## config.mk

```make
export PLATFORM = ihp-sg13g2
export DESIGN_NAME = xdma_write_req_arbiter
export DESIGN_NICKNAME = d
export VERILOG_FILES = /design/src/rtl/xdma_write_req_arbiter_pkg.sv /design/src/rtl/xdma_write_req_arbiter_rr_pick.sv /design/src/rtl/xdma_write_req_arbiter.sv
export SDC_FILE = /design/constraint.sdc
export NUM_CORES = 1
export LEC_CHECK = 0
export ABC_AREA = 1
export BUFFER_PORTS_ARGS = -buffer_cell sg13g2_buf_2
export CAP_MARGIN = 10
export CELL_PAD_IN_SITES_DETAIL_PLACEMENT = 2
export CELL_PAD_IN_SITES_GLOBAL_PLACEMENT = 2
export CORE_AREA = 20 20 177 180
export CTS_CLUSTER_DIAMETER = 30
export CTS_CLUSTER_SIZE = 4
export DETAILED_ROUTE_END_ITERATION = 7
export DIE_AREA = 0 0 197 200
export PLACE_DENSITY = 0.92
export SYNTH_ARGS = -nofsm -noshare
export SYNTH_HDL_FRONTEND = slang
export SYNTH_SLANG_ARGS = --single-unit
```

## constraint.sdc

```tcl
create_clock -name clk_i -period 2.41 [get_ports clk_i]
set_clock_uncertainty 0.15 [all_clocks]
set_input_delay 0.482 -clock clk_i [delete_from_list [all_inputs] [get_ports clk_i]]
set_output_delay 0.482 -clock clk_i [all_outputs]
set_load 0.01 [all_outputs]
```

## src/rtl/xdma_write_req_arbiter_pkg.sv

```systemverilog
// Shared types for the xDMA write-request arbiter: descriptor layout,
// requester index enum and arbiter FSM state.
package xdma_write_req_arbiter_pkg;

    typedef struct packed {
        logic [3:0]  dma_id;
        logic        dma_type;
        logic [31:0] remote_addr;
        logic [15:0] dma_length;
        logic        ready_to_transfer;
    } xdma_req_desc_t;

    localparam int DescWidth = $bits(xdma_req_desc_t);

    typedef enum logic [1:0] {
        ToRemoteData  = 2'd0,
        ToRemoteCfg   = 2'd1,
        ToRemoteGrant = 2'd2
    } xdma_req_idx_t;

    typedef enum logic [1:0] {
        IDLE      = 2'd0,
        ISSUE     = 2'd1,
        WAIT_DONE = 2'd2
    } state_t;

endpackage

```

## src/rtl/xdma_write_req_arbiter_rr_pick.sv

```systemverilog
// Round-robin picker: rotate the valid vector by the pointer, find the first
// set bit (trailing-zero count), then un-rotate back to a requester index.
module xdma_write_req_arbiter_rr_pick #(
    parameter int NumReq   = 3,
    parameter int IdxWidth = 2
) (
    input  logic [NumReq-1:0]   valid,
    input  logic [IdxWidth-1:0] ptr,
    output logic [IdxWidth-1:0] gnt_idx,
    output logic                any_valid
);

    logic [NumReq-1:0] rot;
    int                cnt;
    int                j;
    int                k;
    logic              found;

    always_comb begin
        rot   = '0;
        cnt   = 0;
        j     = 0;
        k     = 0;
        found = 1'b0;
        for (int i = 0; i < NumReq; i++) begin
            j = i + int'(ptr);
            if (j >= NumReq) j = j - NumReq;
            rot[i] = valid[j];
        end
        for (int i = 0; i < NumReq; i++) begin
            if (!found && rot[i]) begin
                cnt   = i;
                found = 1'b1;
            end
        end
        k = cnt + int'(ptr);
        if (k >= NumReq) k = k - NumReq;
        gnt_idx   = IdxWidth'(k);
        any_valid = |valid;
    end

endmodule

```

## src/rtl/xdma_write_req_arbiter.sv

```systemverilog
// Shares the single burst-reshaper write-request path between NumReq requesters;
// holds the granted descriptor stable and re-arbitrates only after write_req_done_i.
module xdma_write_req_arbiter
    import xdma_write_req_arbiter_pkg::*;
#(
    parameter int NumReq = 3,
    localparam int IdxWidth = (NumReq > 1) ? $clog2(NumReq) : 1
) (
    input  logic                        clk_i,
    input  logic                        rst_ni,
    input  logic [NumReq*DescWidth-1:0] req_desc_i,
    input  logic [NumReq-1:0]           req_valid_i,
    output logic [NumReq-1:0]           req_ready_o,
    output logic [DescWidth-1:0]        write_req_desc_o,
    output logic [IdxWidth-1:0]         write_req_idx_o,
    output logic                        write_req_desc_valid_o,
    input  logic                        write_req_done_i,
    output logic                        done_o,
    output logic [IdxWidth-1:0]         done_idx_o,
    output logic                        busy_o
);

    state_t                state;
    logic [DescWidth-1:0]  desc_q;
    logic [IdxWidth-1:0]   idx_q;
    logic [IdxWidth-1:0]   rr_ptr;
    logic [IdxWidth-1:0]   rr_ptr_next;
    logic [IdxWidth-1:0]   done_idx_q;
    logic [IdxWidth-1:0]   gnt_idx;
    logic                  any_valid;
    logic                  pulse_q;
    logic                  done_q;
    xdma_req_desc_t        gnt_desc;

    xdma_write_req_arbiter_rr_pick #(
        .NumReq   (NumReq),
        .IdxWidth (IdxWidth)
    ) i_rr_pick (
        .valid     (req_valid_i),
        .ptr       (rr_ptr),
        .gnt_idx   (gnt_idx),
        .any_valid (any_valid)
    );

    always_comb begin
        gnt_desc = '0;
        for (int i = 0; i < NumReq; i++) begin
            if (IdxWidth'(i) == gnt_idx) gnt_desc = req_desc_i[i*DescWidth +: DescWidth];
        end
        rr_ptr_next = (gnt_idx == IdxWidth'(NumReq - 1)) ? '0 : gnt_idx + 1'b1;
    end

    // Ready is combinational from valid so the accept lands in the capture cycle;
    // gating with rst_ni keeps every output low while reset is held.
    always_comb begin
        req_ready_o = '0;
        if (rst_ni && state == IDLE && any_valid) req_ready_o[gnt_idx] = 1'b1;
    end

    always_ff @(posedge clk_i or negedge rst_ni) begin
        if (!rst_ni) begin
            state      <= IDLE;
            desc_q     <= '0;
            idx_q      <= '0;
            rr_ptr     <= '0;
            pulse_q    <= 1'b0;
            done_q     <= 1'b0;
            done_idx_q <= '0;
        end else begin
            pulse_q <= 1'b0;
            done_q  <= 1'b0;
            case (state)
                IDLE: begin
                    if (any_valid) begin
                        desc_q <= gnt_desc;
                        idx_q  <= gnt_idx;
                        rr_ptr <= rr_ptr_next;
                        // A zero-length request completes locally: the reshaper would see len-1 = -1.
                        if (gnt_desc.dma_length == '0) begin
                            done_q     <= 1'b1;
                            done_idx_q <= gnt_idx;
                        end else begin
                            state   <= ISSUE;
                            pulse_q <= 1'b1;
                        end
                    end
                end
                ISSUE: begin
                    state <= WAIT_DONE;
                end
                WAIT_DONE: begin
                    if (write_req_done_i) begin
                        done_q     <= 1'b1;
                        done_idx_q <= idx_q;
                        state      <= IDLE;
                    end
                end
                default: state <= IDLE;
            endcase
        end
    end

    assign write_req_desc_o       = desc_q;
    assign write_req_idx_o        = idx_q;
    assign write_req_desc_valid_o = pulse_q;
    assign done_o                 = done_q;
    assign done_idx_o             = done_idx_q;
    assign busy_o                 = (state != IDLE);

endmodule
```

* After elaboration in Yosys (flattened, before gate mapping)
Index checks and enable logic that the tools add are counted.
** Word-level totals
- Bits in read-only memories :: 0
- Latch bits :: 0
- Memories kept :: 0
- Register bits after elaboration :: 64
- Output and inout bits :: 64
- Memory bits (writable) :: 0
- Word-level logic and storage cells :: 88
- Bits of input ports :: 168
** Cells by class
- Add/sub/neg operators :: 8
- Muxes and demuxes :: 39
- Reductions and logical operators :: 16
- Order comparisons :: 9
- Equal/unequal tests :: 9
- Divide/modulo/power cells :: 0
- $mul :: 0
- Bitwise gates (word level) :: 0
- Shift-type cells :: 0
** Operators by type and width (number)
- 54-bit two-way mux :: 3
- 32-bit by 4-bit < comparator with 1-bit output (second input constant) :: 3
- 32-bit two-way mux :: 3
- 32-bit by 3-bit >= comparator with 1-bit output (second input constant) :: 2
- 32-bit by 3-bit subtractor with 32-bit output (second input constant) :: 2
- 2-bit two-way mux :: 9
- 16-bit zero test :: 1
- 1-bit two-way mux :: 16
- 1-bit binary-select mux with 2-bit select :: 3
- 2-bit inequality test (second input constant) :: 3
- 2-bit one-hot mux with 3 select lines :: 1
- 1-bit logical AND :: 5
- 2-bit equality test (second input constant) :: 2
- 2-bit zero test :: 2
- 2-bit one-hot mux with 2 select lines :: 1
- 4-bit AND reduction :: 1
- 2-bit nonzero test :: 2
- 1-bit by 2-bit adder with 3-bit output (first input constant) :: 1
- 2-bit by 2-bit adder with 3-bit output :: 1
- 2-bit by 2-bit adder with 3-bit output (first input constant) :: 1
- 3-bit by 2-bit >= comparator with 1-bit output (second input constant) :: 1
- 2-bit by 3-bit < comparator with 1-bit output (second input constant) :: 1
- 3-bit two-way mux :: 1
- 3-bit AND reduction :: 1
- other kinds (14) :: 15

* Logic depth before layout (Yosys ltp)
Gate-level depths: netlist of run 1.
- Depth in word-level cells :: 23
- Depth in mapped cells :: 23
- Gate-level depth less buffers :: 22

* Modules after synthesis
A second synthesis of run 1 with hierarchy kept.
** Second synthesis, totals
- Cells, all modules :: 432
- Area total of the unflattened synthesis :: 6507.2 sq um
** By module, submodules not included
- xdma_write_req_arbiter :: times used 1, area each 6104.4 sq um, cells each 381, sequential area each 3135.3 sq um
- xdma_write_req_arbiter_rr_pick :: times used 1, area each 402.8 sq um, cells each 51, sequential area each 0.0 sq um

* Worst setup path after synthesis of run 1
No wires, ideal clock.
- Path kind :: input -> output
- From :: input req_valid_i[1]
- To :: output req_ready_o[0]
- Path slack :: 0.114 ns
- Data required time :: 1.778 ns
- Data arrival time :: 1.664 ns
- Cell stages on the path :: 13
- Buffers on the path :: 2
- Cell sequence :: nand2_1 -> nand2_1 -> nor2_2 -> nand3_1 -> nand2_1 -> nand2_2 -> nand2_1 -> nand2_2 -> nor2_2 -> buf_8 -> buf_1 -> nand2_1 -> nor2_1
** On the way
- Word-level cells in the longest chain between the ends :: 18
- Elaborated cells on any way between the ends :: 29
- Classes of those cells :: add/sub (2); order compare (3); mux (17); reduce/logical (7)
** RTL lines
- start, declared :: line xdma_write_req_arbiter.sv:12 : input logic [NumReq-1:0] req_valid_i,
- 1-bit binary-select mux with 2-bit select :: line xdma_write_req_arbiter_rr_pick.sv:28 : rot[i] = valid[j];
- 1-bit two-way mux (implied by the code) (2 in a row) :: line xdma_write_req_arbiter_rr_pick.sv:28
- 1-bit two-way mux :: line xdma_write_req_arbiter_rr_pick.sv:31 : if (!found && rot[i]) begin
- 1-bit zero test :: line xdma_write_req_arbiter_rr_pick.sv:31
- 1-bit logical AND :: line xdma_write_req_arbiter_rr_pick.sv:31
- 1-bit two-way mux :: line xdma_write_req_arbiter_rr_pick.sv:31
- 1-bit zero test :: line xdma_write_req_arbiter_rr_pick.sv:31
- 1-bit logical AND :: line xdma_write_req_arbiter_rr_pick.sv:31
- 2-bit two-way mux :: line xdma_write_req_arbiter_rr_pick.sv:31
- 2-bit by 2-bit adder with 3-bit output :: line xdma_write_req_arbiter_rr_pick.sv:36 : k = cnt + int'(ptr);
- 3-bit by 2-bit >= comparator with 1-bit output / 2-bit by 1-bit subtractor with 2-bit output (equally long branches) :: line xdma_write_req_arbiter_rr_pick.sv:37 : if (k >= NumReq) k = k - NumReq;
- 2-bit two-way mux :: line xdma_write_req_arbiter_rr_pick.sv:37
- 2-bit by 3-bit < comparator with 1-bit output (implied by the code) / 2-bit by 1-bit >= comparator with 1-bit output (equally long branches) :: line xdma_write_req_arbiter.sv:57 : if (rst_ni && state == IDLE && any_valid) req_ready_o[gnt_idx] = 1'b1;
- 1-bit logical AND (implied by the code) :: line xdma_write_req_arbiter.sv:57
- 1-bit two-way mux (implied by the code) :: line xdma_write_req_arbiter.sv:57
- 1-bit demux with 2-bit select :: line xdma_write_req_arbiter.sv:57
- 3-bit two-way mux (*) :: line xdma_write_req_arbiter.sv:57
- end, declared :: line xdma_write_req_arbiter.sv:13 : output logic [NumReq-1:0] req_ready_o,
Mark *: on every way between the ends. The rest lies on a longest branch, timed or not. The select of a mux whose other input is x is not followed.

* Worst setup path in the final report of run 1
- From :: input req_valid_i[1]
- To :: register done_idx_q[0], in the netlist done_idx_o[0]
** On the way
- Word-level cells in the longest chain between the ends :: 20
- Elaborated cells on any way between the ends :: 35
- Classes of those cells :: add/sub (2); order compare (1); eq/ne (4); mux (20); reduce/logical (8)
** RTL lines
- 1-bit binary-select mux with 2-bit select :: line xdma_write_req_arbiter_rr_pick.sv:28
- 1-bit two-way mux (implied by the code) (2 in a row) :: line xdma_write_req_arbiter_rr_pick.sv:28
- 1-bit two-way mux :: line xdma_write_req_arbiter_rr_pick.sv:31
- 1-bit zero test :: line xdma_write_req_arbiter_rr_pick.sv:31
- 1-bit logical AND :: line xdma_write_req_arbiter_rr_pick.sv:31
- 1-bit two-way mux :: line xdma_write_req_arbiter_rr_pick.sv:31
- 1-bit zero test :: line xdma_write_req_arbiter_rr_pick.sv:31
- 1-bit logical AND :: line xdma_write_req_arbiter_rr_pick.sv:31
- 2-bit two-way mux :: line xdma_write_req_arbiter_rr_pick.sv:31
- 2-bit by 2-bit adder with 3-bit output :: line xdma_write_req_arbiter_rr_pick.sv:36
- 3-bit by 2-bit >= comparator with 1-bit output / 2-bit by 1-bit subtractor with 2-bit output (equally long branches) :: line xdma_write_req_arbiter_rr_pick.sv:37
- 2-bit two-way mux :: line xdma_write_req_arbiter_rr_pick.sv:37
- 2-bit zero test :: line xdma_write_req_arbiter.sv:48 : if (IdxWidth'(i) == gnt_idx) gnt_desc = req_desc_i[i*DescWidth +: DescWidth];
- 54-bit two-way mux (3 in a row) :: line xdma_write_req_arbiter.sv:48
- 16-bit zero test :: line xdma_write_req_arbiter.sv:79 : if (gnt_desc.dma_length == '0) begin
- 2-bit by 1-bit inequality test with 1-bit output (no source line)
- 4-bit AND reduction (no source line)
- end signal, assigned :: line xdma_write_req_arbiter.sv:81 : done_idx_q <= gnt_idx;
- end signal, assigned :: line xdma_write_req_arbiter.sv:94 : done_idx_q <= idx_q;
- end, declared :: line xdma_write_req_arbiter.sv:28 : logic [IdxWidth-1:0] done_idx_q;
Parallel ways exist; a longest one is shown, timed or not. The select of a mux whose other input is x is not followed.
A chain may end at the register's enable or synchronous reset.

==> flow_summary.rst, run 1 <==
.. list-table::
   :header-rows: 1

   * - Metric
     - Value
   * - Cell area after technology mapping
     - 6530 um^2
   * - Wire length on Metal2
     - 16400 um
   * - Worst setup slack after placement
     - -0.211 ns
   * - Internal reg-to-reg setup slack
     - 0.07 ns
   * - Setup-failing EPs final
     - 0
   * - End of the worst register-to-register path
     - done_idx_o[0]
   * - Flip-flop and latch count after synthesis
     - 63
   * - Ratio of final minimum period to clock period
     - 0.972
   * - Number of antenna violations at the first check in global routing
     - 0
   * - First drt pass iteration count
     - 4
   * - Final GP Congestion
     - 0.610
   * - GRT Util Overall
     - 0.0867
   * - Clock Sink Count
     - 63
   * - Type of the worst setup path
     - primary input to register
   * - Worst min-delay path category
     - register to register
   * - Post-Synthesis Mean Instance Area
     - 15.3 um^2
   * - Top Metal Used
     - Metal4
   * - Global-route wire length before repair
     - 37300 um
   * - Capturing element type of the critical path
     - register
   * - Overall overflow remaining after global route
     - 0
   * - Clock Pin Slew Worst Setup and Hold Paths
     - 0.03 ns
   * - Most common cell after layout, fill and taps aside
     - buf_2
   * - Cell family contributing the most delay on the critical path
     - simple AND/OR/NAND/NOR gates
   * - Depth of the worst register-to-register path
     - 23
   * - Core box area
     - 24300 um^2
   * - Slew Viols, Final
     - 0
   * - Share of the core filled with cells in the final layout
     - 0.421
   * - Req. time, crit path
     - 2.43 ns
   * - Final setup slack of the worst path
     - 0.0685 ns
   * - Height of the chip
     - 200 um
   * - Relative slew slack
     - 0.839
   * - Number of distinct library cells after synthesis
     - 24
   * - WL/cell
     - 35.4 um
   * - P&R area growth vs syn
     - 56.4%
   * - Failing checks
     - fanout limit
   * - Final net count
     - 923
   * - Pin count of the biggest net entering global routing
     - 17
   * - Vias in the first global route
     - 4593
   * - H-Tree Depth
     - 4
   * - Post-DP HPWL
     - 21800 um
   * - Metal4 Routed Length
     - 241 um
   * - Summed negative setup slack over all endpoints
     - 0 ns
   * - Highest attainable clock frequency
     - 427 MHz
   * - Arrival time worst endpoint
     - 2.36 ns
   * - DR DRC count
     - 0
   * - Hold depth
     - 2
   * - Final WL
     - 26700 um
   * - Number of placement rows
     - 41
   * - Boundary Pins
     - 232
   * - Smallest hold slack
     - 0.158 ns
   * - Number of nets produced by synthesis
     - 596
   * - CTS root buffer
     - buf_8
   * - Metal3 layer wire length in the routed design
     - 10000 um
   * - Diode insertion count for antenna repair
     - 0
   * - Final critical-path required period
     - 2.34 ns
   * - Die span in x
     - 197 um
   * - Port buffer count
     - 231
   * - CP max stage delay
     - 0.13 ns
   * - Unrepaired setup endpoints after global routing
     - yes
   * - Final-report hold violation count
     - 0
   * - Share of final-layout standard cells stronger than drive strength 1
     - 0.446
   * - Vias per inst
     - 5.70
   * - Launch point of the worst hold path
     - write_req_desc_o[23]
   * - Syn. warnings
     - 1
   * - Worst-case clock buffer depth
     - 2
   * - Max Fanout on Critical Path
     - 8
   * - Slowest-stage cell, CP
     - a21oi_2
   * - Detailed Route Iter0 Violations
     - 181
   * - Run status
     - finished, violations left
   * - Crit start category
     - primary input
   * - Pins over their fanout limit
     - 1
   * - Post-synthesis instance total
     - 428
   * - Later-pin clock latency in the skew report
     - 0.29 ns
   * - List of cells traversed by the critical path
     - buf_2, inv_1, nor2_1, nor2_1, nand2_2, nor2_2, nand2_2, nand2_2, nand2_2, buf_2, a21oi_2, buf_8, buf_8, nor2b_1, a21oi_2, nand2_2, nor2_2, nand2_1, nor2_2, nand3_1, buf_4, nand2_2, nand2_2, nand2_1
   * - Max-cap violation count
     - 0
   * - TritonCTS clock tree
     - built
   * - CTS buffer count
     - 17
   * - Well-tap cell count
     - 0
   * - Most numerous cell on the critical path
     - nand2_2
   * - Tightest Pin Transition
     - 0.403 ns
   * - Count of nets left with antenna violations after detail routing
     - 0
   * - Buffer and inverter count on the worst path
     - 6
   * - Effective utilization at floorplan
     - 0.269
   * - Endpoint, Worst Hold
     - write_req_desc_o[23]
   * - Worst reg2reg path startpoint
     - rr_ptr[0]
   * - Part of the Yosys area used for sequential elements
     - 0.473
   * - DIE AREA
     - 39400 um^2
   * - Via count of the routed design
     - 4295
   * - Highest-count cells in the layout ignoring fill and taps
     - buf_2, buf_1, dfrbpq_1
## sequential cells by signal, summed over array words and instances, names as in the netlist
name and cells:
write_req_desc_o 54, done_idx_o 2, rr_ptr 2, state 2
done_o 1, write_req_desc_valid_o 1, write_req_idx_o 1
## metrics by stage
stage	area (um^2)	std cells
finish	10200	754
global route	10200	754
CTS	9880	740
detailed placement	9010	712
global placement	9010	712
floorplan	6530	428
## how the worst max path moves through the flow
| stage | start | end | slack, ns | cells past startpoint |
|---|---|---|---|---|
| final | req_valid_i[1] | done_idx_o[0] | 0.07 | 24 |
| after CTS | rr_ptr[1] | req_ready_o[2] | 0.01 | 17 |
| after floorplan | req_valid_i[1] | req_ready_o[0] | 0.11 | 13 |
| after global placement | req_valid_i[2] | done_idx_o[1] | -0.05 | 22 |
| after global routing | rr_ptr[0] | done_idx_o[0] | -0.07 | 23 |
| after detailed placement | req_valid_i[2] | done_idx_o[0] | -0.21 | 22 |
## kinds of logic after synthesis
group / after synthesis / share of synthesized area
simple gates: 191 / 0.235
compound gates: 116 / 0.194
flops: 63 / 0.473
buf+inv: 42 / 0.0534
mux: 16 / 0.0445
## Yosys cell counts
cell / number / share of area
nor2b_1: 38 / 0.053
inv_1: 13 / 0.011
a221oi_1: 20 / 0.044
buf_8: 3 / 0.011
mux2_1: 16 / 0.044
nand2_1: 83 / 0.092
dfrbpq_1: 63 / 0.47
o21ai_1: 9 / 0.013
nor3_1: 1 / 0.0014
nand3_1: 11 / 0.015
buf_4: 1 / 0.0022
nand2b_1: 1 / 0.0014
inv_4: 2 / 0.0033
a21oi_1: 47 / 0.065
a22oi_1: 23 / 0.038
buf_1: 21 / 0.023
a21oi_2: 2 / 0.0044
nand2_2: 8 / 0.013
nand4_1: 1 / 0.0017
nor2_2: 5 / 0.0083
buf_2: 2 / 0.0028
a21o_1: 15 / 0.029
nor2_1: 42 / 0.047
nor2b_2: 1 / 0.0019
## tightest hold or removal path, delay by kind of cell, from the launching register on
| kind | cells | cell delay (ns) |
|---|---|---|
| DFF | 1 | 0.17 |
| AOI/OAI and AO/OA | 1 | 0.04 |
| and+or+nand+nor | 1 | 0.07 |
## metal layers
metal   vias up  track usage
Metal1     2194            -
Metal2     2055        0.243
Metal3       46        0.119
Metal4        0     0.000343
Metal5        -            0
## final cells by class
cell class	instances	area, um^2
clock inverters	1	5.44
repair buffers	335	3000
multi-input cells	323	3270
inverters	15	96.2
fillers	1669	14000
flip-flops and latches	63	3090
clock buffers	17	749
## what timing repair did
| item | 4_1_cts | 5_1_grt |
|---|---|---|
| hold buffers | 0 | 0 |
| pin swaps | 1 | 18 |
| setup buffers | 10 | 14 |
| resized for setup | 8 | 57 |
| endpoints found under the setup margin | 8 | 14 |
Power of run 1 is not shown: default switching activity piles up to over one toggle a cycle in this logic, so the estimate is an artifact.
==> run 2, diff against run 1 <==
--- a/config.mk
+++ b/config.mk
@@ -10,12 +10,13 @@
 export CAP_MARGIN = 10
 export CELL_PAD_IN_SITES_DETAIL_PLACEMENT = 2
 export CELL_PAD_IN_SITES_GLOBAL_PLACEMENT = 2
-export CORE_AREA = 20 20 177 180
+export CORE_AREA = 20 20 180 183
 export CTS_CLUSTER_DIAMETER = 30
 export CTS_CLUSTER_SIZE = 4
 export DETAILED_ROUTE_END_ITERATION = 7
-export DIE_AREA = 0 0 197 200
-export PLACE_DENSITY = 0.92
+export DIE_AREA = 0 0 200 203
+export PLACE_DENSITY = 0.9
 export SYNTH_ARGS = -nofsm -noshare
 export SYNTH_HDL_FRONTEND = slang
+export SYNTH_HIERARCHICAL = 1
 export SYNTH_SLANG_ARGS = --single-unit
==> run 2 against run 1 <==
Compared with the run above: the flow finishes with violations (fanout limit, setup timing); die area grew 3.0%; global-route usage shrank 0.16 points; synthesized cell count grew 0.93%; routed wire length grew 0.46%; non-clock buffer count grew 7; sequential share of layout area grew 0.63 points; register-to-register slack lost 0.31 ns; maximum frequency shrank 12%; cell area shrank 0.50%; sequential cell count grew 1; critical path depth shrank 7.
==> flow_summary.rst, run 2 <==
.. list-table::
   :header-rows: 1

   * - Metric
     - Value
   * - Cell area after technology mapping
     - 6510 um^2
   * - Post-synthesis instance total
     - 432
   * - Worst-case clock buffer depth
     - 2
   * - Top cell type by total area after synthesis
     - dfrbpq_1
   * - Req. time, crit path
     - 1.78 ns
   * - Slew Viols, Final
     - 0
   * - Metal4 Routed Length
     - 526 um
   * - Number of nets produced by synthesis
     - 600
   * - Clock Pin Slew Worst Setup and Hold Paths
     - 0.03 ns
   * - Most Used Layer, Global Route
     - Metal2
   * - Count of nets left with antenna violations after detail routing
     - 0
   * - Via count of the routed design
     - 4420
   * - Summed negative setup slack over all endpoints
     - -1.50 ns
   * - Number of distinct library cells after synthesis
     - 23
   * - Pin count of the biggest net entering global routing
     - 17
   * - Slowest-stage cell, CP
     - dfrbpq_2
   * - H-Tree Depth
     - 4
   * - Capturing element type of the critical path
     - primary output
   * - Count of hold buffers inserted by post-cts repair
     - 0
   * - Flip-flop and latch count after synthesis
     - 64
   * - Clock Sink Count
     - 64
   * - Max-cap violation count
     - 0
   * - Area fraction of the dominant cell type after synthesis
     - 0.482
   * - DR DRC count
     - 0
   * - Vias per inst
     - 5.78
   * - Cells taking the most area after synthesis
     - dfrbpq_1, nand2_1, a221oi_1
   * - Ratio of final minimum period to clock period
     - 1.10
   * - List of cells traversed by the critical path
     - inv_4, nor2_1, nand2_1, nand2_1, nor2_2, nand3_1, buf_1, nand2_2, nand2_2, nand2_2, o21ai_1, buf_2, nor2_2, buf_2, nand2_2, nor2_2, buf_2
   * - Part of the Yosys area used for sequential elements
     - 0.482
   * - Number of flip-flops under the largest register name
     - 54
   * - Later-pin clock latency in the skew report
     - 0.29 ns
   * - Start point of the critical path
     - rr_ptr[1]
   * - Total area of multi-input combinational cells
     - 3010 um^2
   * - Core box area
     - 25400 um^2
   * - CP max stage delay
     - 0.21 ns
   * - Well-tap cell count
     - 0
   * - Final WL
     - 26800 um
   * - Detailed Route Iter0 Violations
     - 178
   * - Unrepaired setup endpoints after global routing
     - yes
   * - Max Fanout on Critical Path
     - 6
   * - Share of final-layout standard cells stronger than drive strength 1
     - 0.408
   * - Vias in the first global route
     - 4847
   * - Internal reg-to-reg setup slack
     - -0.24 ns
   * - Grt Metal4 use
     - 0.00172
   * - Wire length on Metal2
     - 14800 um
   * - Highest attainable clock frequency
     - 376 MHz
   * - Post-Synthesis Mean Instance Area
     - 15.1 um^2
   * - Depth of the worst register-to-register path
     - 26
   * - Layout fillers
     - 1783
   * - Overall overflow remaining after global route
     - 0
   * - Relative slew slack
     - 0.894
   * - WL/cell
     - 35.1 um
   * - P&R area growth vs syn
     - 56.1%
   * - Top cells by instance count after synthesis
     - nand2_1, dfrbpq_1, nand3_1, o21ai_1, inv_1
   * - End of the worst register-to-register path
     - done_idx_o[0]
   * - Worst reg2reg path startpoint
     - rr_ptr[1]
   * - Setup-failing EPs final
     - 9
   * - Area of all sequential standard cells
     - 3140 um^2
   * - Worst min-delay path category
     - register to register
   * - Most common cell in the synthesized netlist
     - nand2_1
   * - Height of the chip
     - 203 um
   * - Metal3 layer wire length in the routed design
     - 11500 um
   * - Fraction of Metal3 tracks used by global routing
     - 0.131
   * - Tightest Pin Transition
     - 0.265 ns
   * - Arrival time worst endpoint
     - 2.03 ns
   * - Port buffer count
     - 231
   * - Number of placement rows
     - 42
   * - Final net count
     - 935
   * - Final setup slack of the worst path
     - -0.252 ns
   * - Smallest hold slack
     - 0.136 ns
   * - Failing checks
     - fanout limit, setup timing
   * - DIE AREA
     - 40600 um^2
   * - Run status
     - finished, violations left
   * - CTS buffer count
     - 17
   * - Post-DP HPWL
     - 22400 um
   * - Metal2 demand-to-capacity share in global routing
     - 0.217
   * - Die span in x
     - 200 um
   * - First drt pass iteration count
     - 4
   * - Final GP Congestion
     - 0.608
   * - Crit start category
     - register
   * - Most instantiated flip-flop cell in the synthesis netlist
     - dfrbpq_1
   * - Final critical-path required period
     - 2.66 ns
   * - Highest-count cells in the layout ignoring fill and taps
     - buf_2, nand2_1, buf_1
   * - CTS root buffer
     - buf_8
   * - Most common cell after layout, fill and taps aside
     - buf_2
   * - Type of the worst setup path
     - register to primary output
   * - Number of antenna violations at the first check in global routing
     - 0
   * - GRT Util Overall
     - 0.0851
   * - Capturing instance or port of the critical path
     - req_ready_o[0]
   * - Final-report hold violation count
     - 0
   * - Effective utilization at floorplan
     - 0.256
   * - Boundary Pins
     - 232
   * - Pins over their fanout limit
     - 1
   * - TritonCTS clock tree
     - built
   * - Diode insertion count for antenna repair
     - 0
   * - Syn. warnings
     - 4
   * - Global-route wire length before repair
     - 38500 um
   * - Most numerous cell on the critical path
     - nand2_2
run 2: how the worst min path moves through the flow:
| stage | cells past startpoint | slack, ns | endpoint | from |
|---|---|---|---|---|
| final | 2 | 0.14 | write_req_desc_o[18] | write_req_desc_o[18] |
| after detailed placement | 2 | 0.13 | write_req_desc_o[18] | write_req_desc_o[18] |
| after global routing | 2 | 0.16 | write_req_desc_o[40] | write_req_desc_o[40] |
| after global placement | 2 | 0.13 | write_req_desc_o[46] | write_req_desc_o[46] |
| after CTS | 2 | 0.14 | write_req_desc_o[18] | write_req_desc_o[18] |
| after floorplan | 2 | 0.13 | state[1] | state[0] |
run 2: critical path: cells and delay by family (launching register included):
kind / cells / cell delay (ns)
AND/OR/NAND/NOR: 11 / 0.91
buffers and inverters: 5 / 0.51
AO/OA/AOI/OAI: 1 / 0.10
flip-flops: 1 / 0.21
run 2: kinds of logic after synthesis:
group | count (synthesis) | share of synthesized area
compound gates | 100 | 0.167
xor+xnor | 1 | 0.00223
buf+inv | 59 | 0.0661
flops | 64 | 0.482
mux | 16 | 0.0446
simple gates | 192 | 0.238
run 2: per-layer routing:
layer / vias up / part of all wire
Metal2: 2145 / 0.55
Metal3: 65 / 0.43
Metal4: 0 / 0.020
Metal1: 2210 / -
Metal5: - / 0
run 2: what timing repair did:
| action | CTS | global route |
|---|---|---|
| setup buffers | 19 | 8 |
| pin swaps | 20 | 16 |
| gates resized for setup | 18 | 26 |
| endpoints found under the setup margin | 46 | 50 |
run 2: cell type report:
class / count / share of cell area
Sequential cell: 64 / 0.309
Inverter: 33 / 0.0207
Clock buffer: 17 / 0.0737
Multi-Input combinational cell: 309 / 0.296
Timing Repair Buffer: 342 / 0.301
run 2: stage by stage:
stage                     setup slack (ns)  std cells  utilization  cell area (um^2)
after CTS                           -0.149        760        0.395             10000
after detailed placement            -0.345        724        0.358              9080
after global placement             -0.0774        724        0.358              9080
after floorplan                    -0.0160        432            -              6580
after global routing                -0.422        765        0.400             10200
final                               -0.252        765        0.400             10200
Power of run 2 is left out for the same reason.
